This design was run with modified .lib files in place of the original ASAP7 PDK's. Gate delays, capacitances and power were changed (see the excerpt below), so these are not the results of the original ASAP7. The PDK's .lef, .gds and wire RC files are unchanged.

## src/rtl/rab_ar_sender_if.sv

```systemverilog
// Channel interfaces for rab_ar_sender.
//   rab_ar_chan_if : AXI read-address channel. The master modport drives
//                    valid and the payload, and samples ready.
//   rab_r_chan_if  : AXI read-data channel. The slave modport drives
//                    valid, id, data, resp and last, and samples ready.
interface rab_ar_chan_if #(
  parameter int AW = 40,
  parameter int IW = 4,
  parameter int UW = 4
);
  logic          valid;
  logic          ready;
  logic [AW-1:0] addr;
  logic [IW-1:0] id;
  logic [7:0]    len;
  logic [2:0]    size;
  logic [1:0]    burst;
  logic          lock;
  logic [3:0]    cache;
  logic [2:0]    prot;
  logic [UW-1:0] user;

  modport master (output valid, addr, id, len, size, burst, lock, cache, prot, user,
                  input  ready);
  modport slave  (input  valid, addr, id, len, size, burst, lock, cache, prot, user,
                  output ready);
endinterface

interface rab_r_chan_if #(
  parameter int DW = 64,
  parameter int IW = 4
);
  logic          valid;
  logic          ready;
  logic [IW-1:0] id;
  logic [DW-1:0] data;
  logic [1:0]    resp;
  logic          last;

  modport slave  (output valid, id, data, resp, last, input  ready);
  modport master (input  valid, id, data, resp, last, output ready);
endinterface

```

## src/rtl/rab_ar_sender.sv

```systemverilog
// rab_ar_sender: output side of the RAB lookup stage.
// An accept pulse issues the translated read on the master AR channel.
// A drop pulse answers the original read with len+1 SLVERR beats on the
// slave R channel. Either path ends with a one-cycle `sent` pulse.
// Ports:
//   Clk_CI, Rst_RI       clock, synchronous active-high reset
//   accept, drop         one-cycle decision pulses (accept has priority)
//   out_addr_reg         translated address, valid with accept
//   cache_coherent_reg   forces AxCACHE to 4'b1111 when set
//   s_ar_*               original AR fields, held stable until `sent`
//   m_ar                 master AR channel (interface)
//   s_r                  slave R channel (interface)
//   sent                 transaction-complete pulse
// Every output comes straight from a flop, so no input reaches an output
// combinationally.
module rab_ar_sender #(
  parameter int AXI_ADDR_WIDTH = 40,
  parameter int AXI_DATA_WIDTH = 64,
  parameter int AXI_ID_WIDTH   = 4,
  parameter int AXI_USER_WIDTH = 4
) (
  input  logic                      Clk_CI,
  input  logic                      Rst_RI,
  input  logic                      accept,
  input  logic                      drop,
  input  logic [AXI_ADDR_WIDTH-1:0] out_addr_reg,
  input  logic                      cache_coherent_reg,
  input  logic [AXI_ID_WIDTH-1:0]   s_ar_id,
  input  logic [7:0]                s_ar_len,
  input  logic [2:0]                s_ar_size,
  input  logic [1:0]                s_ar_burst,
  input  logic                      s_ar_lock,
  input  logic [3:0]                s_ar_cache,
  input  logic [2:0]                s_ar_prot,
  input  logic [AXI_USER_WIDTH-1:0] s_ar_user,
  rab_ar_chan_if.master             m_ar,
  rab_r_chan_if.slave               s_r,
  output logic                      sent
);

  typedef enum logic [1:0] {IDLE, SEND_AR, ERR_R} state_e;

  state_e                    state_q, state_d;
  logic                      ar_valid_q, ar_valid_d;
  logic [AXI_ADDR_WIDTH-1:0] ar_addr_q, ar_addr_d;
  logic [AXI_ID_WIDTH-1:0]   ar_id_q, ar_id_d;
  logic [7:0]                ar_len_q, ar_len_d;
  logic [2:0]                ar_size_q, ar_size_d;
  logic [1:0]                ar_burst_q, ar_burst_d;
  logic                      ar_lock_q, ar_lock_d;
  logic [3:0]                ar_cache_q, ar_cache_d;
  logic [2:0]                ar_prot_q, ar_prot_d;
  logic [AXI_USER_WIDTH-1:0] ar_user_q, ar_user_d;
  logic                      r_valid_q, r_valid_d;
  logic [AXI_ID_WIDTH-1:0]   r_id_q, r_id_d;
  logic [1:0]                r_resp_q, r_resp_d;
  logic                      r_last_q, r_last_d;
  logic [7:0]                r_len_q, r_len_d;
  logic [7:0]                cnt_q, cnt_d;
  logic                      sent_q, sent_d;

  always_ff @(posedge Clk_CI) begin
    if (Rst_RI) begin
      state_q    <= IDLE;
      ar_valid_q <= 1'b0;
      ar_addr_q  <= '0;
      ar_id_q    <= '0;
      ar_len_q   <= '0;
      ar_size_q  <= '0;
      ar_burst_q <= '0;
      ar_lock_q  <= 1'b0;
      ar_cache_q <= '0;
      ar_prot_q  <= '0;
      ar_user_q  <= '0;
      r_valid_q  <= 1'b0;
      r_id_q     <= '0;
      r_resp_q   <= '0;
      r_last_q   <= 1'b0;
      r_len_q    <= '0;
      cnt_q      <= '0;
      sent_q     <= 1'b0;
    end else begin
      state_q    <= state_d;
      ar_valid_q <= ar_valid_d;
      ar_addr_q  <= ar_addr_d;
      ar_id_q    <= ar_id_d;
      ar_len_q   <= ar_len_d;
      ar_size_q  <= ar_size_d;
      ar_burst_q <= ar_burst_d;
      ar_lock_q  <= ar_lock_d;
      ar_cache_q <= ar_cache_d;
      ar_prot_q  <= ar_prot_d;
      ar_user_q  <= ar_user_d;
      r_valid_q  <= r_valid_d;
      r_id_q     <= r_id_d;
      r_resp_q   <= r_resp_d;
      r_last_q   <= r_last_d;
      r_len_q    <= r_len_d;
      cnt_q      <= cnt_d;
      sent_q     <= sent_d;
    end
  end

  always_comb begin
    state_d    = state_q;
    ar_valid_d = ar_valid_q;
    ar_addr_d  = ar_addr_q;
    ar_id_d    = ar_id_q;
    ar_len_d   = ar_len_q;
    ar_size_d  = ar_size_q;
    ar_burst_d = ar_burst_q;
    ar_lock_d  = ar_lock_q;
    ar_cache_d = ar_cache_q;
    ar_prot_d  = ar_prot_q;
    ar_user_d  = ar_user_q;
    r_valid_d  = r_valid_q;
    r_id_d     = r_id_q;
    r_resp_d   = r_resp_q;
    r_last_d   = r_last_q;
    r_len_d    = r_len_q;
    cnt_d      = cnt_q;
    sent_d     = 1'b0;
    unique case (state_q)
      IDLE: begin
        if (accept) begin
          ar_valid_d = 1'b1;
          ar_addr_d  = out_addr_reg;
          ar_id_d    = s_ar_id;
          ar_len_d   = s_ar_len;
          ar_size_d  = s_ar_size;
          ar_burst_d = s_ar_burst;
          ar_lock_d  = s_ar_lock;
          // Coherent accesses go out as write-back read/write-allocate.
          ar_cache_d = cache_coherent_reg ? 4'b1111 : s_ar_cache;
          ar_prot_d  = s_ar_prot;
          ar_user_d  = s_ar_user;
          state_d    = SEND_AR;
        end else if (drop) begin
          r_valid_d = 1'b1;
          r_id_d    = s_ar_id;
          r_resp_d  = 2'b10;
          r_len_d   = s_ar_len;
          cnt_d     = '0;
          // last is registered, so a single-beat burst must flag it now.
          r_last_d  = (s_ar_len == 8'd0);
          state_d   = ERR_R;
        end
      end
      SEND_AR: begin
        if (m_ar.ready) begin
          ar_valid_d = 1'b0;
          sent_d     = 1'b1;
          state_d    = IDLE;
        end
      end
      ERR_R: begin
        if (s_r.ready) begin
          if (r_last_q) begin
            r_valid_d = 1'b0;
            r_last_d  = 1'b0;
            sent_d    = 1'b1;
            state_d   = IDLE;
          end else begin
            // Counter only advances below len, so len=255 never wraps.
            cnt_d    = cnt_q + 8'd1;
            r_last_d = ((cnt_q + 8'd1) == r_len_q);
          end
        end
      end
      default: state_d = IDLE;
    endcase
  end

  assign m_ar.valid = ar_valid_q;
  assign m_ar.addr  = ar_addr_q;
  assign m_ar.id    = ar_id_q;
  assign m_ar.len   = ar_len_q;
  assign m_ar.size  = ar_size_q;
  assign m_ar.burst = ar_burst_q;
  assign m_ar.lock  = ar_lock_q;
  assign m_ar.cache = ar_cache_q;
  assign m_ar.prot  = ar_prot_q;
  assign m_ar.user  = ar_user_q;

  assign s_r.valid = r_valid_q;
  assign s_r.id    = r_id_q;
  assign s_r.data  = '0;
  assign s_r.resp  = r_resp_q;
  assign s_r.last  = r_last_q;

  assign sent = sent_q;

endmodule
```

## src/flat_wrapper.sv

```systemverilog
// flat-port wrapper written by rule: the top's interface ports become plain ports
module rab_ar_sender_flat 
#(
  parameter int AXI_ADDR_WIDTH = 40,
  parameter int AXI_DATA_WIDTH = 64,
  parameter int AXI_ID_WIDTH   = 4,
  parameter int AXI_USER_WIDTH = 4
)
  (Clk_CI, Rst_RI, accept, drop, out_addr_reg, cache_coherent_reg, s_ar_id, s_ar_len, s_ar_size, s_ar_burst, s_ar_lock, s_ar_cache, s_ar_prot, s_ar_user, sent, m_ar_valid, m_ar_addr, m_ar_id, m_ar_len, m_ar_size, m_ar_burst, m_ar_lock, m_ar_cache, m_ar_prot, m_ar_user, m_ar_ready, s_r_valid, s_r_id, s_r_data, s_r_resp, s_r_last, s_r_ready);
  rab_ar_chan_if m_ar_i ();
  rab_r_chan_if s_r_i ();
  input  logic Clk_CI;
  input  logic Rst_RI;
  input  logic accept;
  input  logic drop;
  input  logic [AXI_ADDR_WIDTH-1:0] out_addr_reg;
  input  logic cache_coherent_reg;
  input  logic [AXI_ID_WIDTH-1:0] s_ar_id;
  input  logic [7:0] s_ar_len;
  input  logic [2:0] s_ar_size;
  input  logic [1:0] s_ar_burst;
  input  logic s_ar_lock;
  input  logic [3:0] s_ar_cache;
  input  logic [2:0] s_ar_prot;
  input  logic [AXI_USER_WIDTH-1:0] s_ar_user;
  output logic sent;
  output wire logic [$bits(m_ar_i.valid)-1:0] m_ar_valid;
  output wire logic [$bits(m_ar_i.addr)-1:0] m_ar_addr;
  output wire logic [$bits(m_ar_i.id)-1:0] m_ar_id;
  output wire logic [$bits(m_ar_i.len)-1:0] m_ar_len;
  output wire logic [$bits(m_ar_i.size)-1:0] m_ar_size;
  output wire logic [$bits(m_ar_i.burst)-1:0] m_ar_burst;
  output wire logic [$bits(m_ar_i.lock)-1:0] m_ar_lock;
  output wire logic [$bits(m_ar_i.cache)-1:0] m_ar_cache;
  output wire logic [$bits(m_ar_i.prot)-1:0] m_ar_prot;
  output wire logic [$bits(m_ar_i.user)-1:0] m_ar_user;
  input wire logic [$bits(m_ar_i.ready)-1:0] m_ar_ready;
  output wire logic [$bits(s_r_i.valid)-1:0] s_r_valid;
  output wire logic [$bits(s_r_i.id)-1:0] s_r_id;
  output wire logic [$bits(s_r_i.data)-1:0] s_r_data;
  output wire logic [$bits(s_r_i.resp)-1:0] s_r_resp;
  output wire logic [$bits(s_r_i.last)-1:0] s_r_last;
  input wire logic [$bits(s_r_i.ready)-1:0] s_r_ready;
  assign m_ar_valid = m_ar_i.valid;
  assign m_ar_addr = m_ar_i.addr;
  assign m_ar_id = m_ar_i.id;
  assign m_ar_len = m_ar_i.len;
  assign m_ar_size = m_ar_i.size;
  assign m_ar_burst = m_ar_i.burst;
  assign m_ar_lock = m_ar_i.lock;
  assign m_ar_cache = m_ar_i.cache;
  assign m_ar_prot = m_ar_i.prot;
  assign m_ar_user = m_ar_i.user;
  assign m_ar_i.ready = m_ar_ready;
  assign s_r_valid = s_r_i.valid;
  assign s_r_id = s_r_i.id;
  assign s_r_data = s_r_i.data;
  assign s_r_resp = s_r_i.resp;
  assign s_r_last = s_r_i.last;
  assign s_r_i.ready = s_r_ready;
  rab_ar_sender #(.AXI_ADDR_WIDTH(AXI_ADDR_WIDTH), .AXI_DATA_WIDTH(AXI_DATA_WIDTH), .AXI_ID_WIDTH(AXI_ID_WIDTH), .AXI_USER_WIDTH(AXI_USER_WIDTH)) u_core (.Clk_CI(Clk_CI), .Rst_RI(Rst_RI), .accept(accept), .drop(drop), .out_addr_reg(out_addr_reg), .cache_coherent_reg(cache_coherent_reg), .s_ar_id(s_ar_id), .s_ar_len(s_ar_len), .s_ar_size(s_ar_size), .s_ar_burst(s_ar_burst), .s_ar_lock(s_ar_lock), .s_ar_cache(s_ar_cache), .s_ar_prot(s_ar_prot), .s_ar_user(s_ar_user), .m_ar(m_ar_i), .s_r(s_r_i), .sent(sent));
endmodule
```

## config.mk

```make
export PLATFORM = asap7
export DESIGN_NAME = rab_ar_sender_flat
export DESIGN_NICKNAME = d
export VERILOG_FILES = /design/src/rtl/rab_ar_sender_if.sv /design/src/rtl/rab_ar_sender.sv /design/src/flat_wrapper.sv
export SDC_FILE = /design/constraint.sdc
export NUM_CORES = 1
export LEC_CHECK = 0
export BUFFER_PORTS_ARGS = -buffer_cell BUFx2_ASAP7_75t_R
export CAP_MARGIN = 20
export CORE_ASPECT_RATIO = 0.9
export CORE_MARGIN = 3
export CORE_UTILIZATION = 46
export CORNER = TC
export CTS_CLUSTER_SIZE = 12
export DETAILED_ROUTE_END_ITERATION = 10
export GPL_ROUTABILITY_DRIVEN = 0
export GPL_TIMING_DRIVEN = 1
export MAX_ROUTING_LAYER = M5
export PLACE_DENSITY = 0.78
export SLEW_MARGIN = 0
export SYNTH_ARGS = -nofsm -noshare
export SYNTH_HDL_FRONTEND = slang
export SYNTH_SLANG_ARGS = --single-unit
export TC_NLDM_LIB_FILES = /design/modified/asap7sc7p5t_AO_RVT_TT_nldm_211120.lib /design/modified/asap7sc7p5t_INVBUF_RVT_TT_nldm_220122.lib /design/modified/asap7sc7p5t_OA_RVT_TT_nldm_211120.lib /design/modified/asap7sc7p5t_SIMPLE_RVT_TT_nldm_211120.lib /design/modified/asap7sc7p5t_SEQ_RVT_TT_nldm_220123.lib
```

## constraint.sdc

```tcl
# times in ps, capacitances in fF
create_clock -name Clk_CI -period 180 [get_ports Clk_CI]
set_input_delay 36 -clock Clk_CI [delete_from_list [all_inputs] [get_ports Clk_CI]]
set_output_delay 36 -clock Clk_CI [all_outputs]
set_load 2 [all_outputs]
```

## asap7_excerpts/config.mk

```make
# Excerpt of asap7/config.mk
# A value set with ?= is a default, which the design's own settings replace.
export DONT_USE_CELLS          = *x1p*_ASAP7* *xp*_ASAP7*
export DONT_USE_CELLS          += SDF* ICG*
export IO_PLACER_H             ?= M4
export IO_PLACER_V             ?= M5
export PLACE_DENSITY ?= 0.60
export MIN_ROUTING_LAYER       ?= M2
export MIN_CLK_ROUTING_LAYER   ?= M4
export MAX_ROUTING_LAYER       ?= M7
```

## asap7_excerpts/tech.lef

```lef
# Excerpt of asap7/lef/asap7_tech_1x_201209.lef
LAYER M1
  TYPE ROUTING ;
  DIRECTION VERTICAL ;
  PITCH 0.036 ;
  WIDTH 0.018 ;
END M1
LAYER M2
  TYPE ROUTING ;
  DIRECTION HORIZONTAL ;
  WIDTH 0.018 ;
  PITCH 0.045 0.036 ;
END M2
LAYER M3
  TYPE ROUTING ;
  DIRECTION VERTICAL ;
  PITCH 0.036 ;
  WIDTH 0.018 ;
END M3
LAYER M4
  TYPE ROUTING ;
  DIRECTION HORIZONTAL ;
  PITCH 0.048 ;
  WIDTH 0.024 ;
END M4
LAYER M5
  TYPE ROUTING ;
  DIRECTION VERTICAL ;
  PITCH 0.048 ;
  WIDTH 0.024 ;
END M5
LAYER M6
  TYPE ROUTING ;
  DIRECTION HORIZONTAL ;
  PITCH 0.064 ;
  WIDTH 0.032 ;
END M6
LAYER M7
  TYPE ROUTING ;
  DIRECTION VERTICAL ;
  PITCH 0.064 ;
  WIDTH 0.032 ;
  TYPE ROUTING ;
  DIRECTION VERTICAL ;
END M7
# Excerpt of asap7/lef/asap7sc7p5t_28_R_1x_220121a.lef
SITE asap7sc7p5t
  CLASS CORE ;
  SIZE 0.054 BY 0.270 ;
END asap7sc7p5t
```

## asap7_excerpts/setRC.tcl

```tcl
# Excerpt of asap7/setRC.tcl
# kohm/um and fF/um, for estimates until the routed wires are extracted.
set_layer_rc -layer M2 -resistance 4.62311E-02 -capacitance 1.84542E-01
set_layer_rc -layer M3 -resistance 3.63251E-02 -capacitance 1.53955E-01
set_layer_rc -layer M4 -resistance 2.03083E-02 -capacitance 1.89434E-01
set_layer_rc -layer M5 -resistance 1.93005E-02 -capacitance 1.71593E-01
set_layer_rc -layer M6 -resistance 1.18619E-02 -capacitance 1.76146E-01
set_layer_rc -layer M7 -resistance 1.25311E-02 -capacitance 1.47030E-01
set_wire_rc -signal -resistance 3.23151E-02 -capacitance 1.73323E-01
set_wire_rc -clock -resistance 5.13971E-02 -capacitance 1.44549E-01
```

## asap7_excerpts/modified/cells.lib

```liberty
/* modified .lib: these are not the original PDK's values */
/* Excerpt of the modified library that the flow read. It holds, for a selection of cell families,
   the type with the most instances after synthesis of run 1. It also covers part of the worst setup
   path after layout of run 1. Some of that path's arcs have their delay table, with only the index
   points near the path's slews and loads. The other tables are samples, cut to their first index
   points. All files have the units and conditions of the first. Everything else is left out. */
/* /design/modified/asap7sc7p5t_AO_RVT_TT_nldm_211120.lib (modified) */
library (asap7sc7p5t_AO_RVT_TT_nldm_211120) {
  delay_model : table_lookup;
  capacitive_load_unit (1,ff);
  leakage_power_unit : "1pW";
  time_unit : "1ps";
  voltage_unit : "1V";
  nom_voltage : 0.7;
  lu_table_template (delay_template_7x7_x1) {
    variable_1 : input_net_transition;
    variable_2 : total_output_net_capacitance;
  }
  cell (AO21x1_ASAP7_75t_R) {
    area : 0.08748;
    leakage_power () {
      value : 92.2131;
    }
    pin (Y) {
      direction : output;
      function : "(A1 * A2) + (B)";
      timing () {
        related_pin : "A1";
        timing_sense : positive_unate;
        timing_type : combinational;
        cell_rise (delay_template_7x7_x1) {
          index_1 ("10, 20");
          index_2 ("0.72, 1.44, 2.88");
          values ( \
            "8.79388, 10.4116, 13.3498", \
            "9.80034, 11.4197, 14.364" \
          );
        }
      }
    }
    pin (A1) {
      direction : input;
      capacitance : 0.739513;
    }
    pin (A2) {
      direction : input;
      capacitance : 0.758127;
    }
    pin (B) {
      direction : input;
      capacitance : 0.75908;
    }
  }
}
/* /design/modified/asap7sc7p5t_INVBUF_RVT_TT_nldm_220122.lib (modified) */
library (asap7sc7p5t_INVBUF_RVT_TT_nldm_211120) {
  lu_table_template (delay_template_7x7_x1) {
    variable_1 : input_net_transition;
    variable_2 : total_output_net_capacitance;
  }
  power_lut_template (power_template_7x7_x1) {
    variable_1 : input_transition_time;
    variable_2 : total_output_net_capacitance;
  }
  cell (BUFx2_ASAP7_75t_R) {
    area : 0.0729;
    leakage_power () {
      value : 115.962;
    }
    pin (Y) {
      direction : output;
      function : "A";
      internal_power () {
        related_pin : "A";
        rise_power (power_template_7x7_x1) {
          index_1 ("5, 10");
          index_2 ("1.44, 2.88, 5.76");
          values ( \
            "0.267641, 0.28044, 0.291998", \
            "0.262028, 0.273764, 0.286853" \
          );
        }
      }
    }
    pin (A) {
      direction : input;
      capacitance : 0.678534;
    }
  }
  cell (BUFx6f_ASAP7_75t_R) {
    area : 0.1458;
    pin (Y) {
      direction : output;
      function : "A";
      timing () {
        related_pin : "A";
        timing_sense : positive_unate;
        timing_type : combinational;
        cell_rise (delay_template_7x7_x1) {
          index_1 ("20, 40, 80");
          index_2 ("2.88, 5.76, 11.52");
          values ( \
            "17.1612, 19.255, 22.9446", \
            "21.498, 23.6559, 27.386", \
            "27.4114, 29.6706, 33.4656" \
          );
        }
      }
    }
    pin (A) {
      direction : input;
      capacitance : 1.52764;
    }
  }
  cell (INVx1_ASAP7_75t_R) {
    area : 0.04374;
    leakage_power () {
      value : 53.2052;
    }
    pin (Y) {
      direction : output;
      function : "!A";
    }
    pin (A) {
      direction : input;
      capacitance : 0.886497;
    }
  }
  cell (INVx2_ASAP7_75t_R) {
    area : 0.05832;
    pin (Y) {
      direction : output;
      function : "!A";
      timing () {
        related_pin : "A";
        timing_sense : negative_unate;
        timing_type : combinational;
        cell_rise (delay_template_7x7_x1) {
          index_1 ("20, 40, 80");
          index_2 ("2.88, 5.76");
          values ( \
            "13.7819, 19.3259", \
            "18.6777, 25.8644", \
            "25.3356, 35.4333" \
          );
        }
      }
    }
    pin (A) {
      direction : input;
      capacitance : 1.70572;
    }
  }
}
/* /design/modified/asap7sc7p5t_OA_RVT_TT_nldm_211120.lib (modified) */
library (asap7sc7p5t_OA_RVT_TT_nldm_211120) {
  lu_table_template (delay_template_7x7_x1) {
    variable_1 : input_net_transition;
    variable_2 : total_output_net_capacitance;
  }
  power_lut_template (power_template_7x7_x1) {
    variable_1 : input_transition_time;
    variable_2 : total_output_net_capacitance;
  }
  cell (OA211x2_ASAP7_75t_R) {
    area : 0.11664;
    leakage_power () {
      value : 95.0676;
    }
    pin (Y) {
      direction : output;
      function : "(A1 * B * C) + (A2 * B * C)";
      timing () {
        related_pin : "A1";
        timing_sense : positive_unate;
        timing_type : combinational;
        cell_rise (delay_template_7x7_x1) {
          index_1 ("5, 10, 20");
          index_2 ("1.44, 2.88, 5.76");
          values ( \
            "17.7135, 20.5325, 25.2391", \
            "18.6622, 21.4847, 26.1858", \
            "20.7462, 23.5585, 28.2457" \
          );
        }
      }
      internal_power () {
        related_pin : "C";
        when : "(!A1 * A2 * B)";
        rise_power (power_template_7x7_x1) {
          index_1 ("5, 10, 20");
          index_2 ("1.44, 2.88, 5.76");
          values ( \
            "0.240835, 0.248746, 0.258853", \
            "0.238313, 0.246402, 0.257203", \
            "0.236516, 0.243985, 0.254137" \
          );
        }
      }
    }
    pin (A1) {
      direction : input;
      capacitance : 0.468568;
    }
    pin (A2) {
      direction : input;
      capacitance : 0.496232;
    }
    pin (B) {
      direction : input;
      capacitance : 0.37806;
    }
    pin (C) {
      direction : input;
      capacitance : 0.388276;
    }
  }
}
/* /design/modified/asap7sc7p5t_SIMPLE_RVT_TT_nldm_211120.lib (modified) */
library (asap7sc7p5t_SIMPLE_RVT_TT_nldm_211120) {
  lu_table_template (delay_template_7x7_x1) {
    variable_1 : input_net_transition;
    variable_2 : total_output_net_capacitance;
  }
  cell (AND3x1_ASAP7_75t_R) {
    area : 0.08748;
    leakage_power () {
      value : 59.4484;
    }
    pin (Y) {
      direction : output;
      function : "(A * B * C)";
    }
    pin (A) {
      direction : input;
      capacitance : 0.790272;
    }
    pin (B) {
      direction : input;
      capacitance : 0.74104;
    }
    pin (C) {
      direction : input;
      capacitance : 0.740069;
    }
  }
  cell (AND3x2_ASAP7_75t_R) {
    area : 0.10206;
    pin (Y) {
      direction : output;
      function : "(A * B * C)";
      timing () {
        related_pin : "B";
        timing_sense : positive_unate;
        timing_type : combinational;
        cell_rise (delay_template_7x7_x1) {
          index_1 ("5, 10, 20");
          index_2 ("1.44, 2.88, 5.76");
          values ( \
            "20.928, 24.0946, 29.3597", \
            "21.7946, 24.9679, 30.2341", \
            "23.5355, 26.6953, 31.9568" \
          );
        }
      }
    }
    pin (A) {
      direction : input;
      capacitance : 0.791214;
    }
    pin (B) {
      direction : input;
      capacitance : 0.738079;
    }
    pin (C) {
      direction : input;
      capacitance : 0.782713;
    }
  }
  cell (AND4x1_ASAP7_75t_R) {
    area : 0.10206;
    pin (Y) {
      direction : output;
      function : "(A * B * C * D)";
      timing () {
        related_pin : "A";
        timing_sense : positive_unate;
        timing_type : combinational;
        cell_rise (delay_template_7x7_x1) {
          index_1 ("20, 40");
          index_2 ("0.72, 1.44");
          values ( \
            "22.6271, 25.727", \
            "26.5091, 29.6561" \
          );
        }
      }
    }
    pin (A) {
      direction : input;
      capacitance : 0.796791;
    }
    pin (B) {
      direction : input;
      capacitance : 0.740378;
    }
    pin (C) {
      direction : input;
      capacitance : 0.736067;
    }
    pin (D) {
      direction : input;
      capacitance : 0.760824;
    }
  }
  cell (AND5x1_ASAP7_75t_R) {
    area : 0.11664;
    pin (Y) {
      direction : output;
      function : "(A * B * C * D * E)";
      timing () {
        related_pin : "E";
        timing_sense : positive_unate;
        timing_type : combinational;
        cell_rise (delay_template_7x7_x1) {
          index_1 ("10, 20");
          index_2 ("5.76, 11.52");
          values ( \
            "46.2127, 63.8697", \
            "47.4063, 65.0575" \
          );
        }
      }
    }
    pin (A) {
      direction : input;
      capacitance : 0.690708;
    }
    pin (B) {
      direction : input;
      capacitance : 0.626667;
    }
    pin (C) {
      direction : input;
      capacitance : 0.625424;
    }
    pin (D) {
      direction : input;
      capacitance : 0.627352;
    }
    pin (E) {
      direction : input;
      capacitance : 0.676732;
    }
  }
  cell (NAND2x1_ASAP7_75t_R) {
    area : 0.08748;
    leakage_power () {
      value : 65.6896;
    }
    pin (Y) {
      direction : output;
      function : "(!A) + (!B)";
      timing () {
        related_pin : "A";
        timing_sense : negative_unate;
        timing_type : combinational;
        cell_rise (delay_template_7x7_x1) {
          index_1 ("5, 10");
          index_2 ("0.72, 1.44");
          values ( \
            "7.1602, 9.2055", \
            "8.34382, 10.4563" \
          );
        }
      }
    }
    pin (A) {
      direction : input;
      capacitance : 1.20802;
    }
    pin (B) {
      direction : input;
      capacitance : 1.2082;
    }
  }
  cell (NOR3x1_ASAP7_75t_R) {
    area : 0.16038;
    leakage_power () {
      value : 68.3908;
    }
    pin (Y) {
      direction : output;
      function : "(!A * !B * !C)";
      timing () {
        related_pin : "A";
        timing_sense : negative_unate;
        timing_type : combinational;
        cell_rise (delay_template_7x7_x1) {
          index_1 ("5, 10");
          index_2 ("0.72, 1.44");
          values ( \
            "7.05578, 9.35635", \
            "8.09278, 10.4571" \
          );
        }
      }
    }
    pin (A) {
      direction : input;
      capacitance : 1.76323;
    }
    pin (B) {
      direction : input;
      capacitance : 1.7128;
    }
    pin (C) {
      direction : input;
      capacitance : 1.65517;
    }
  }
  cell (OR3x1_ASAP7_75t_R) {
    area : 0.08748;
    leakage_power () {
      value : 57.2962;
    }
    pin (Y) {
      direction : output;
      function : "(A) + (B) + (C)";
      timing () {
        related_pin : "A";
        timing_sense : positive_unate;
        timing_type : combinational;
        cell_rise (delay_template_7x7_x1) {
          index_1 ("5, 10");
          index_2 ("0.72, 1.44, 2.88");
          values ( \
            "8.24891, 10.1463, 13.752", \
            "9.28785, 11.1816, 14.7931" \
          );
        }
      }
    }
    pin (A) {
      direction : input;
      capacitance : 0.680235;
    }
    pin (B) {
      direction : input;
      capacitance : 0.636021;
    }
    pin (C) {
      direction : input;
      capacitance : 0.63635;
    }
  }
  cell (TIELOx1_ASAP7_75t_R) {
    area : 0.04374;
    leakage_power () {
      value : 1.40725;
    }
    pin (L) {
      direction : output;
      function : "0";
    }
  }
  cell (XNOR2x2_ASAP7_75t_R) {
    area : 0.16038;
    leakage_power () {
      value : 222.345;
    }
    pin (Y) {
      direction : output;
      function : "(A * B) + (!A * !B)";
      timing () {
        related_pin : "A";
        timing_sense : positive_unate;
        timing_type : combinational;
        when : "B";
        cell_rise (delay_template_7x7_x1) {
          index_1 ("5, 10, 20");
          index_2 ("1.44, 2.88");
          values ( \
            "18.5456, 21.6754", \
            "19.5234, 22.6529", \
            "21.4274, 24.5464" \
          );
        }
      }
    }
    pin (A) {
      direction : input;
      capacitance : 1.02129;
    }
    pin (B) {
      direction : input;
      capacitance : 0.987365;
    }
  }
}
/* /design/modified/asap7sc7p5t_SEQ_RVT_TT_nldm_220123.lib (modified) */
library (asap7sc7p5t_SEQ_RVT_TT_nldm_220123) {
  lu_table_template (delay_template_7x7) {
    variable_1 : input_net_transition;
    variable_2 : total_output_net_capacitance;
  }
  power_lut_template (passive_power_template_7x1) {
    variable_1 : input_transition_time;
  }
  cell (DFFHQNx1_ASAP7_75t_R) {
    area : 0.2916;
    leakage_power () {
      value : 135.545;
    }
    pin (QN) {
      direction : output;
      function : "IQN";
      timing () {
        related_pin : "CLK";
        timing_sense : non_unate;
        timing_type : rising_edge;
        cell_fall (delay_template_7x7) {
          index_1 ("20, 40");
          index_2 ("1.44, 2.88");
          values ( \
            "45.6243, 52.4425", \
            "50.2405, 57.0573" \
          );
        }
      }
    }
    pin (CLK) {
      direction : input;
      capacitance : 0.446252;
      internal_power () {
        when : "(!D * !QN)";
        fall_power (passive_power_template_7x1) {
          index_1 ("5, 10, 20");
          values ( \
            "0.74025, 0.735822, 0.728213" \
          );
        }
      }
    }
    pin (D) {
      direction : input;
      capacitance : 0.525293;
    }
    ff (IQN,IQNN) {
      clocked_on : "CLK";
      next_state : "!D";
    }
  }
}
```

(results with the modified .lib)
# Yosys cells after proc, flatten, opt, wreduce, memory -nomap -nowiden
# Cells that the tools add are included.
[classes]
add_sub_neg = 1
eq_ne = 11
mux = 29
n_bitwise = 1
reduce_logical = 11
[op_table]
columns = ["op", "n"]
rows = [
  ["8-bit 2-to-1 mux", 4],
  ["8-bit case mux with 2 select lines", 1],
  ["1-bit 2-to-1 mux", 13],
  ["2-bit inequality test, second input constant", 6],
  ["2-bit 2-to-1 mux", 5],
  ["5-bit AND reduction", 2],
  ["8-bit by 1-bit adder with 8-bit output, second input constant", 1],
  ["8-bit equality test", 1],
  ["8-bit zero test", 1],
  ["1-bit case mux with 2 select lines", 4],
  ["4-bit AND reduction", 2],
  ["2-bit case mux with 3 select lines", 1],
  ["3-bit AND reduction", 2],
  ["4-bit 2-to-1 mux", 1],
  ["2-bit nonzero test", 2],
  ["3-bit inequality test, second input constant", 1],
  ["2-bit by 1-bit equality test with 1-bit output, second input constant", 1],
  ["2-bit equality test, second input constant", 1],
  ["2-bit zero test", 1],
  ["2-bit by 1-bit inequality test with 1-bit output, second input constant", 1],
  ["2-bit AND reduction", 1],
  ["1-bit NOT", 1],
]
[totals]
register_bits = 96
in_bits = 76
word_cells = 71

# Depth between registers and ports, before layout
# Gate-level depths: netlist of run 1.
[logic_depth]
ltp_word = 5
depth_mapped = 7
depth_no_buf = 5

# Least setup slack after synthesis of run 1
# OpenSTA, ideal clock, no wires.
[synth_path]
kind = "register to register"
start = "register u_core.state_q[1]"
end = "register u_core.ar_addr_q[10] (netlist: u_core.m_ar.addr[10])"
arrival_time_ps = 191.0
t_required_ps = 171.5
setup_slack_ps = -19.6
path_stages_with_launch = 8
path_buffers = 3
path_cell_list = "DFFHQNx1 > INVx2 > OR3x2 > BUFx12f > BUFx6f > NAND2x1 > OA211x2 > BUFx6f"
[synth_between]
elab_chain_len = 2
[synth_rtl]
columns = ["item", "line", "rtl"]
rows = [
  ["start: declaration", "rab_ar_sender.sv:43", "state_e state_q, state_d;"],
  ["start signal: assignment", "rab_ar_sender.sv:83", "state_q <= state_d;"],
  ["2-bit zero test", "rab_ar_sender.sv:123", "unique case (state_q)"],
  ["2-bit AND reduction (no source line)", "-", ""],
  ["end signal: assignment", "rab_ar_sender.sv:85", "ar_addr_q <= ar_addr_d;"],
  ["end: declaration", "rab_ar_sender.sv:45", "logic [AXI_ADDR_WIDTH-1:0] ar_addr_q, ar_addr_d;"],
]
# No other way between the ends.
# A chain may end at the register's enable or synchronous reset.

# Worst setup path after layout of run 1
[layout_path]
start = "register u_core.state_q[1]"
end = "register u_core.r_last_q (netlist: u_core.s_r.last)"
[layout_between]
elab_chain_len = 3
[layout_rtl]
columns = ["item", "line", "rtl"]
rows = [
  ["2-bit equality test or 2-bit zero test (tied branches)", "rab_ar_sender.sv:123", ""],
  ["2-bit inequality test (no source line) or 2-bit nonzero test (tied branches)", "-", ""],
  ["4-bit AND reduction (no source line)", "-", ""],
  ["end signal: assignment", "rab_ar_sender.sv:97", "r_last_q <= r_last_d;"],
  ["end: declaration", "rab_ar_sender.sv:57", "logic r_last_q, r_last_d;"],
]
# Several ways; a longest one is shown, not always the timed one.

# The excerpt's cells in the synthesized netlist of run 1
[synth_cell_usage]
columns = ["cell_type", "n", "area_um2"]
rows = [
  ["BUFx2", 107, 7.800],
  ["DFFHQNx1", 96, 27.994],
  ["INVx1", 91, 3.980],
  ["NAND2x1", 85, 7.436],
  ["OA211x2", 78, 9.098],
  ["BUFx6f", 50, 7.290],
  ["OR3x1", 15, 1.312],
  ["AO21x1", 11, 0.962],
  ["AND3x1", 10, 0.875],
  ["XNOR2x2", 9, 1.443],
  ["AND4x1", 3, 0.306],
  ["AND5x1", 2, 0.233],
  ["NOR3x1", 1, 0.160],
  ["INVx2", 1, 0.058],
  ["TIELOx1", 1, 0.044],
  ["other types (17)", 59, 6.386],
  ["total", 619, 75.379],
]

# Slew, load and delay along the final worst setup path of run 1
# Loads are pin plus wire capacitance. Wire resistance can move a delay away from a plain table lookup.
[layout_path_start]
kind = "register to register"
launch_clk_at_ps = 59.3
[layout_path_arcs]
columns = ["cell_type", "pins", "edges", "input_wire_delay_ps", "input_transition_ps", "fanout", "load_cap_fF", "arc_delay_ps"]
rows = [
  ["DFFHQNx1", "CLK to QN", "rise to fall", 0.0, 26.5, 2, 2.72, 53.1],
  ["INVx2", "A to Y", "fall to rise", 0.1, 28.1, 3, 3.41, 16.9],
  ["BUFx6f", "A to Y", "rise to rise", 0.1, 20.3, 7, 5.59, 18.9],
  ["AND3x2", "B to Y", "rise to rise", 0.7, 11.5, 3, 4.61, 28.3],
  ["AND4x1", "A to Y", "rise to rise", 0.2, 21.9, 1, 0.81, 23.4],
  ["AND5x1", "E to Y", "rise to rise", 0.1, 11.4, 1, 0.87, 31.4],
  ["AO21x1", "A1 to Y", "rise to rise", 0.1, 13.2, 1, 0.60, 8.8],
]
[layout_path_end]
arrival_time_ps = 241.3
t_required_ps = 233.4
setup_slack_ps = -7.9

(results with the modified .lib)
==> impl_metrics.csv, run 1 <==
group,metric,value,unit
grt,first_global_vias,5109,
cells_and_area,fin_util,58.6,%
power_and_ir_drop,power_leakage,66.2,nW
timing,finalWorstSetupSlack,-7.94,ps
placement,place_ws,-4.65,ps
die,core,160,um^2
cells_and_area,drive_above_1_share,54.0,%
cts,cts.sinks,96,
worst_setup_path,cp_slowest_cell,"DFFHQNx1",
synth,ys_warn_count,1,
die,die_w,19.5,um
routing,dr.first_iter.drc_count,138,
timing,timing.final.crit_share,104,%
synth,synth_flop_cell,"DFFHQNx1",
routing,drcViolationCount,0,
cells_and_area,final_cell_area,93.6,um^2
synth,yosysUniqueCellTypes,32,
placement,port_buffers,153,
routing,ant_nets,0,
worst_setup_path,criticalPathCategory,"flop to flop",
cts,htreeDepth,3,
die,start_util,47.2,%
power_and_ir_drop,max-vdd-ir-drop,0.00713,V
cells_and_area,syn_to_final_growth,24.2,%
min_path,min_path_type,"input port to flop",
routing,wl_per_cell,2.27,um
timing,hold_violations,0,
die,row_count,44,
outcome,failed_checks,"negative setup slack",
synth,syn_inst,619,
power_and_ir_drop,total_power,2.07,mW
cts,cts_tree,"done",
synth,ys_seq_area_share,37.1,%
power_and_ir_drop,power_density,22100,mW/mm^2
timing,slew_headroom,82.6,%
worst_setup_path,max_stage_delay,53,ps
die,die_area,354,um^2
timing,fin_crit,188,ps
grt,grt_overflow,0,
die,io-pin-count,219,
synth,async_reset_ff_share,0,%
timing,timing.final.max_slew_violations,0,
worst_setup_path,crit_chain,"INVx2 > BUFx6f > AND3x2 > AND4x1 > AND5x1 > AO21x1",
timing,whs,4.90,ps
cells_and_area,diodes,0,
worst_setup_path,worstPathArrival,241,ps
worst_setup_path,start_kind,"flop",
die,die_y,18.1,um
cts,clk_pin_slew_worst_paths,27,ps
synth,syn_avg_cell_area,0.122,um^2
flow_run,drv_cap,0,
placement,dp_hpwl,1490,um
routing,vias_per_cell,6.06,
cts,cts_root_buf,"BUFx4",
worst_setup_path,worstPathRequired,233,ps
timing,max_freq,5.32,GHz
grt,grt_pass1_wl,2940,um
synth,ys_seq_elements,96,
routing,vias,5704,
routing,wl,2140,um
routing,firstDrtPassIters,4,
synth,synth.cell_area,75.4,um^2
cells_and_area,nets,925,
timing,tightest_slew,55.7,ps
placement,placed_cell_area,78.0,um^2
cts,numCtsBuffers,9,
timing,setup_violations,12,
grt,grt_max_degree,43,
worst_setup_path,worstPathMaxFanout,7,
cts,clk_latency,60,ps
cts,cts_max_path_buffers,2,
timing,rsz0062_at_grt,"yes",
grt,grt_use_total,8.66,%
outcome,status,"finished with violations",
worst_setup_path,endpoint_kind,"flop",
timing,finalClockSkew,5.09,ps
==> where the power goes <==
part / leakage, nW / switching (mW) / internal (mW)
combinational: 51.7 / 0.268 / 0.432
sequential: 12.9 / 0.0467 / 0.921
clock: 1.58 / 0.237 / 0.161
==> layout by cell type, fill, tap and decap left out, types with 2 or more instances in the layout <==
| cell type | instances |
|---|---|
| AND3x2 | 2 |
| BUFx12f | 2 |
| INVx1 | 90 |
| OR3x1 | 16 |
| OAI21x1 | 4 |
| DFFHQNx1 | 93 |
| AO21x1 | 11 |
| TIELOx1 | 65 |
| BUFx6f | 9 |
| AND4x1 | 2 |
| BUFx4 | 10 |
| AND4x2 | 2 |
| AND5x1 | 2 |
| OR5x1 | 4 |
| BUFx8 | 2 |
| AND2x2 | 3 |
| BUFx3 | 167 |
| INVx2 | 3 |
| NAND2x1 | 84 |
| BUFx2 | 146 |
| AOI21x1 | 8 |
| INVx3 | 4 |
| XNOR2x2 | 9 |
| INVx5 | 2 |
| OR4x1 | 3 |
| DFFHQNx2 | 3 |
| OA21x2 | 6 |
| OA211x2 | 78 |
| OR2x2 | 5 |
| XOR2x2 | 2 |
| AND3x1 | 8 |
==> timing repair <==
| action | CTS | global route |
|---|---|---|
| setup buffers | 59 | 13 |
| hold endpoints to repair | 74 | 4 |
| cloned | 2 | 4 |
| endpoints found under the setup margin | 69 | 119 |
| hold buffers | 66 | 4 |
| pin swaps | 3 | 7 |
| gates resized for setup | 17 | 83 |
==> cells in the mapped netlist (4+ instances only) <==
library cell  instances  share of area, %
BUFx2               107                10
DFFHQNx1             96                37
INVx1                91               5.3
NAND2x1              85               9.9
OA211x2              78                12
BUFx6f               50               9.7
OR3x1                15               1.7
BUFx3                12               1.4
AO21x1               11               1.3
AND3x1               10               1.2
XNOR2x2               9               1.9
AOI21x1               8               1.2
OA21x2                6              0.81
OR2x2                 5              0.58
BUFx4f                4              0.62
OAI21x1               4              0.62
OR4x1                 4              0.54
OR5x1                 4              0.62
==> registers in the layout, summed over array words and instances (netlist names), 2 cells and up <==
register / cells
u_core.r_len_q: 8
u_core.state_q: 2
u_core.m_ar.id: 4
u_core.cnt_q: 8
u_core.m_ar.len: 8
u_core.m_ar.user: 4
u_core.m_ar.size: 3
u_core.m_ar.cache: 4
u_core.m_ar.burst: 2
u_core.m_ar.prot: 3
u_core.s_r.id: 4
u_core.m_ar.addr: 40
==> cell type report <==
cell class	count	area, um^2
tap	88	2.57
timing repair buffer	328	27.9
multi-input combinational	256	26.7
tie	65	2.84
clock inverter	7	0.569
inverter	93	4.13
sequential	96	28.0
clock buffer	9	0.919
fill	756	66.1
==> worst max-delay path, delay by kind of cell, from the launching register on <==
kind	cells	cell delay, ps
AOI/OAI and AO/OA	1	9
buffers and inverters	2	36
DFF	1	53
and+or+nand+nor	3	83
==> stage by stage <==
stage	setup TNS, ps	std cells
floorplan	-1163	683
global placement	-1.79	778
detailed placement	-4.65	778
CTS	-24.5	921
global route	-386	942
finish	-34.0	942
==> per-layer routing <==
| metal | global-route usage, % | wire length [um] |
|---|---|---|
| M7 | - | 0 |
| M3 | 12.6 | 967 |
| M2 | 12.8 | 730 |
| M4 | 4.81 | 303 |
| M6 | - | 0 |
| M5 | 2.40 | 140 |
==> cells by family after synthesis <==
group           share of synthesized area (%)
buf+inv                                  27.8
xor+xnor                                 2.34
flops                                    37.1
compound gates                           16.4
other cells                            0.0580
simple gates                             16.2
==> final timing paths <==
path,start,endpoint,slack [ps],cells after the start
max reg2reg,u_core.state_q[1]$_SDFFE_PP0P_,u_core.s_r.last$_SDFFE_PP0P_,-8,6
max,u_core.state_q[1]$_SDFFE_PP0P_,u_core.s_r.last$_SDFFE_PP0P_,-8,6
min,cache_coherent_reg,u_core.m_ar.cache[0]$_SDFFE_PP0P_,5,3
min reg2reg,u_core.s_r.valid$_SDFFE_PP0P_,u_core.s_r.valid$_SDFFE_PP0P_,52,2
Note: power is estimated with default switching activity, not from simulation.
==> run 2, diff against run 1 <==
--- a/config.mk
+++ b/config.mk
@@ -15,6 +15,7 @@
 export DETAILED_ROUTE_END_ITERATION = 10
 export GPL_ROUTABILITY_DRIVEN = 0
 export GPL_TIMING_DRIVEN = 1
+export HOLD_SLACK_MARGIN = 8.0
 export MAX_ROUTING_LAYER = M5
 export PLACE_DENSITY = 0.78
 export SLEW_MARGIN = 0
(results with the modified .lib)
==> impl_metrics.csv, run 2 (synthesis results as in run 1) <==
group,metric,value,unit
timing,hold_violations,0,
worst_setup_path,reg2reg_to,"u_core.s_r.last$_SDFFE_PP0P_",
power_and_ir_drop,power_density,21500,mW/mm^2
timing,max_freq,5.32,GHz
placement,post-place-cells,778,
cells_and_area,instances_no_fill,998,
cts,cts_root_buf,"BUFx4",
outcome,failed_checks,"negative setup slack",
min_path,holdPathEnd,"u_core.m_ar.id[3]$_SDFFE_PP0P_",
cells_and_area,final_cell_mix,"BUFx2 (197), BUFx3 (172), DFFHQNx1 (93), INVx1 (90), NAND2x1 (84)",
worst_setup_path,worstPathArrival,241,ps
cts,numCtsBuffers,9,
cts,cts_tree,"done",
placement,place_ws,-4.65,ps
min_path,min_from,"s_ar_id[3]",
power_and_ir_drop,p_int,1.54,mW
cells_and_area,final_common_cell,"BUFx2",
cts,htreeDepth,3,
cts,clk_latency,60,ps
worst_setup_path,worstPathRequired,233,ps
routing,wl_per_cell,2.29,um
placement,port_buffers,153,
timing,rsz0062_at_grt,"yes",
die,row_count,44,
timing,tightest_slew,55.6,ps
die,die_w,19.5,um
timing,timing.final.crit_share,104,%
timing,setup_tns,-36.5,ps
worst_setup_path,start_kind,"flop",
grt,grt_overflow,0,
worst_setup_path,r2r-start,"u_core.state_q[1]$_SDFFE_PP0P_",
power_and_ir_drop,pwr-share-comb,35.1,%
cells_and_area,largest_reg_flops,40,
worst_setup_path,endpoint_kind,"flop",
routing,dr.first_iter.drc_count,127,
timing,finalClockSkew,4.96,ps
cells_and_area,fillers,739,
timing,fin_crit,188,ps
routing,firstDrtPassIters,4,
cells_and_area,syn_to_final_growth,29.7,%
routing,vias_per_cell,6.02,
routing,wl,2290,um
timing,setup_violations,16,
cells_and_area,nets,981,
routing,vias,6012,
die,start_util,47.2,%
cts,clk_pin_slew_worst_paths,28,ps
placement,dp_hpwl,1490,um
power_and_ir_drop,max-vdd-ir-drop,0.00770,V
die,core,160,um^2
timing,timing.final.max_slew_violations,0,
min_path,min_path_type,"input port to flop",
worst_setup_path,r2r_slack,-8,ps
die,die_y,18.1,um
cts,cts.sinks,96,
grt,grt_max_degree,43,
power_and_ir_drop,p_clk_share,18.9,%
worst_setup_path,worstPathMaxFanout,7,
routing,ant_nets,0,
cells_and_area,diodes,0,
flow_run,drv_cap,0,
die,io-pin-count,219,
power_and_ir_drop,power.switching,0.563,mW
worst_setup_path,worst_r2r_path_depth,6,
worst_setup_path,criticalPathCategory,"flop to flop",
power_and_ir_drop,seq_power_share,46.0,%
min_path,min_path_cells,3,
grt,grt_use_total,8.88,%
routing,drcViolationCount,0,
cts,cts_max_path_buffers,2,
grt,grt_pass1_wl,3020,um
timing,slew_headroom,82.6,%
power_and_ir_drop,switching_share,26.8,%
grt,first_global_vias,5286,
cells_and_area,drive_above_1_share,56.8,%
timing,finalWorstSetupSlack,-7.92,ps
power_and_ir_drop,power_leakage,69.7,nW
die,die_area,354,um^2
outcome,status,"finished with violations",
## run 2: cell types whose count changed in the layout (fill, tap and decap cells not counted), sizes merged
cell / previous run / this run
BUF: 337 / 393
## run 2: timing repair
item | 4_1_cts | 5_1_grt
endpoints found under the hold margin | 83 | 30
pin swaps | 3 | 7
hold buffers | 91 | 30
setup buffers | 59 | 18
endpoints found under the setup margin | 69 | 122
cloned | 2 | 4
gates resized for setup | 17 | 83
## run 2: power groups by stage
stage | Clock [mW] | Combinational, mW | Sequential, mW
after global placement | 0 | 0.480 | 1.01
after global routing | 0.422 | 0.767 | 0.971
after CTS | 0.404 | 0.634 | 0.967
final | 0.397 | 0.740 | 0.968
after floorplan | 0 | 0.541 | 1.00
after detailed placement | 0 | 0.483 | 1.01
## run 2: cell type report
| cell class | count | area (um^2) | area share, % |
|---|---|---|---|
| Clock buffer | 9 | 0.919 | 0.939 |
| Inverter | 93 | 4.13 | 4.22 |
| Timing Repair Buffer | 384 | 32.0 | 32.7 |
| Tie cell | 65 | 2.84 | 2.91 |
| Clock inverter | 7 | 0.569 | 0.582 |
| Multi-Input combinational cell | 256 | 26.7 | 27.3 |
| Sequential cell | 96 | 28.0 | 28.7 |
| Tap cell | 88 | 2.57 | 2.62 |
## run 2: worst max-delay path, stage by stage, from the launching register on
cell and delay [ps]:
DFFHQNx1 53, INVx2 17, BUFx6f 19, AND3x2 28
AND4x1 23, AND5x1 31, AO21x1 9
## run 2: stage by stage
step                area [um^2]  util, %  power [mW]  hold slack [ps]
detailed placement         78.0     48.8        1.49             51.4
global placement           78.0     48.8        1.49             51.9
floorplan                  78.9        -        1.55             43.1
global route               97.8     61.2        2.16             8.18
finish                     97.8     61.2        2.11             10.7
CTS                        91.9     57.5        2.00             8.03
## run 2: worst max-delay path by stage
stage	to	cells after the start	startpoint	slack [ps]
2_1_floorplan	u_core.m_ar.addr[10]$_SDFFE_PP0P_	7	u_core.state_q[1]$_SDFFE_PP0P_	-18
3_3_place_gp	u_core.s_r.last$_SDFFE_PP0P_	5	u_core.cnt_q[2]$_SDFFE_PP0P_	-2
3_5_place_dp	u_core.s_r.last$_SDFFE_PP0P_	5	u_core.cnt_q[2]$_SDFFE_PP0P_	-5
4_1_cts	u_core.s_r.last$_SDFFE_PP0P_	5	u_core.cnt_q[2]$_SDFFE_PP0P_	-8
5_1_grt	s_r_last	2	u_core.s_r.last$_SDFFE_PP0P_	-14
6_report	u_core.s_r.last$_SDFFE_PP0P_	6	u_core.state_q[1]$_SDFFE_PP0P_	-8
## run 2: routing by layer
layer  global-route usage (%)  routed length, um  share of wire, %
M2                       13.3                782                34
M5                       2.42                153               6.7
M4                       4.61                292                13
M6                          -                  0                 0
M3                       13.1               1060                46
M7                          -                  0                 0
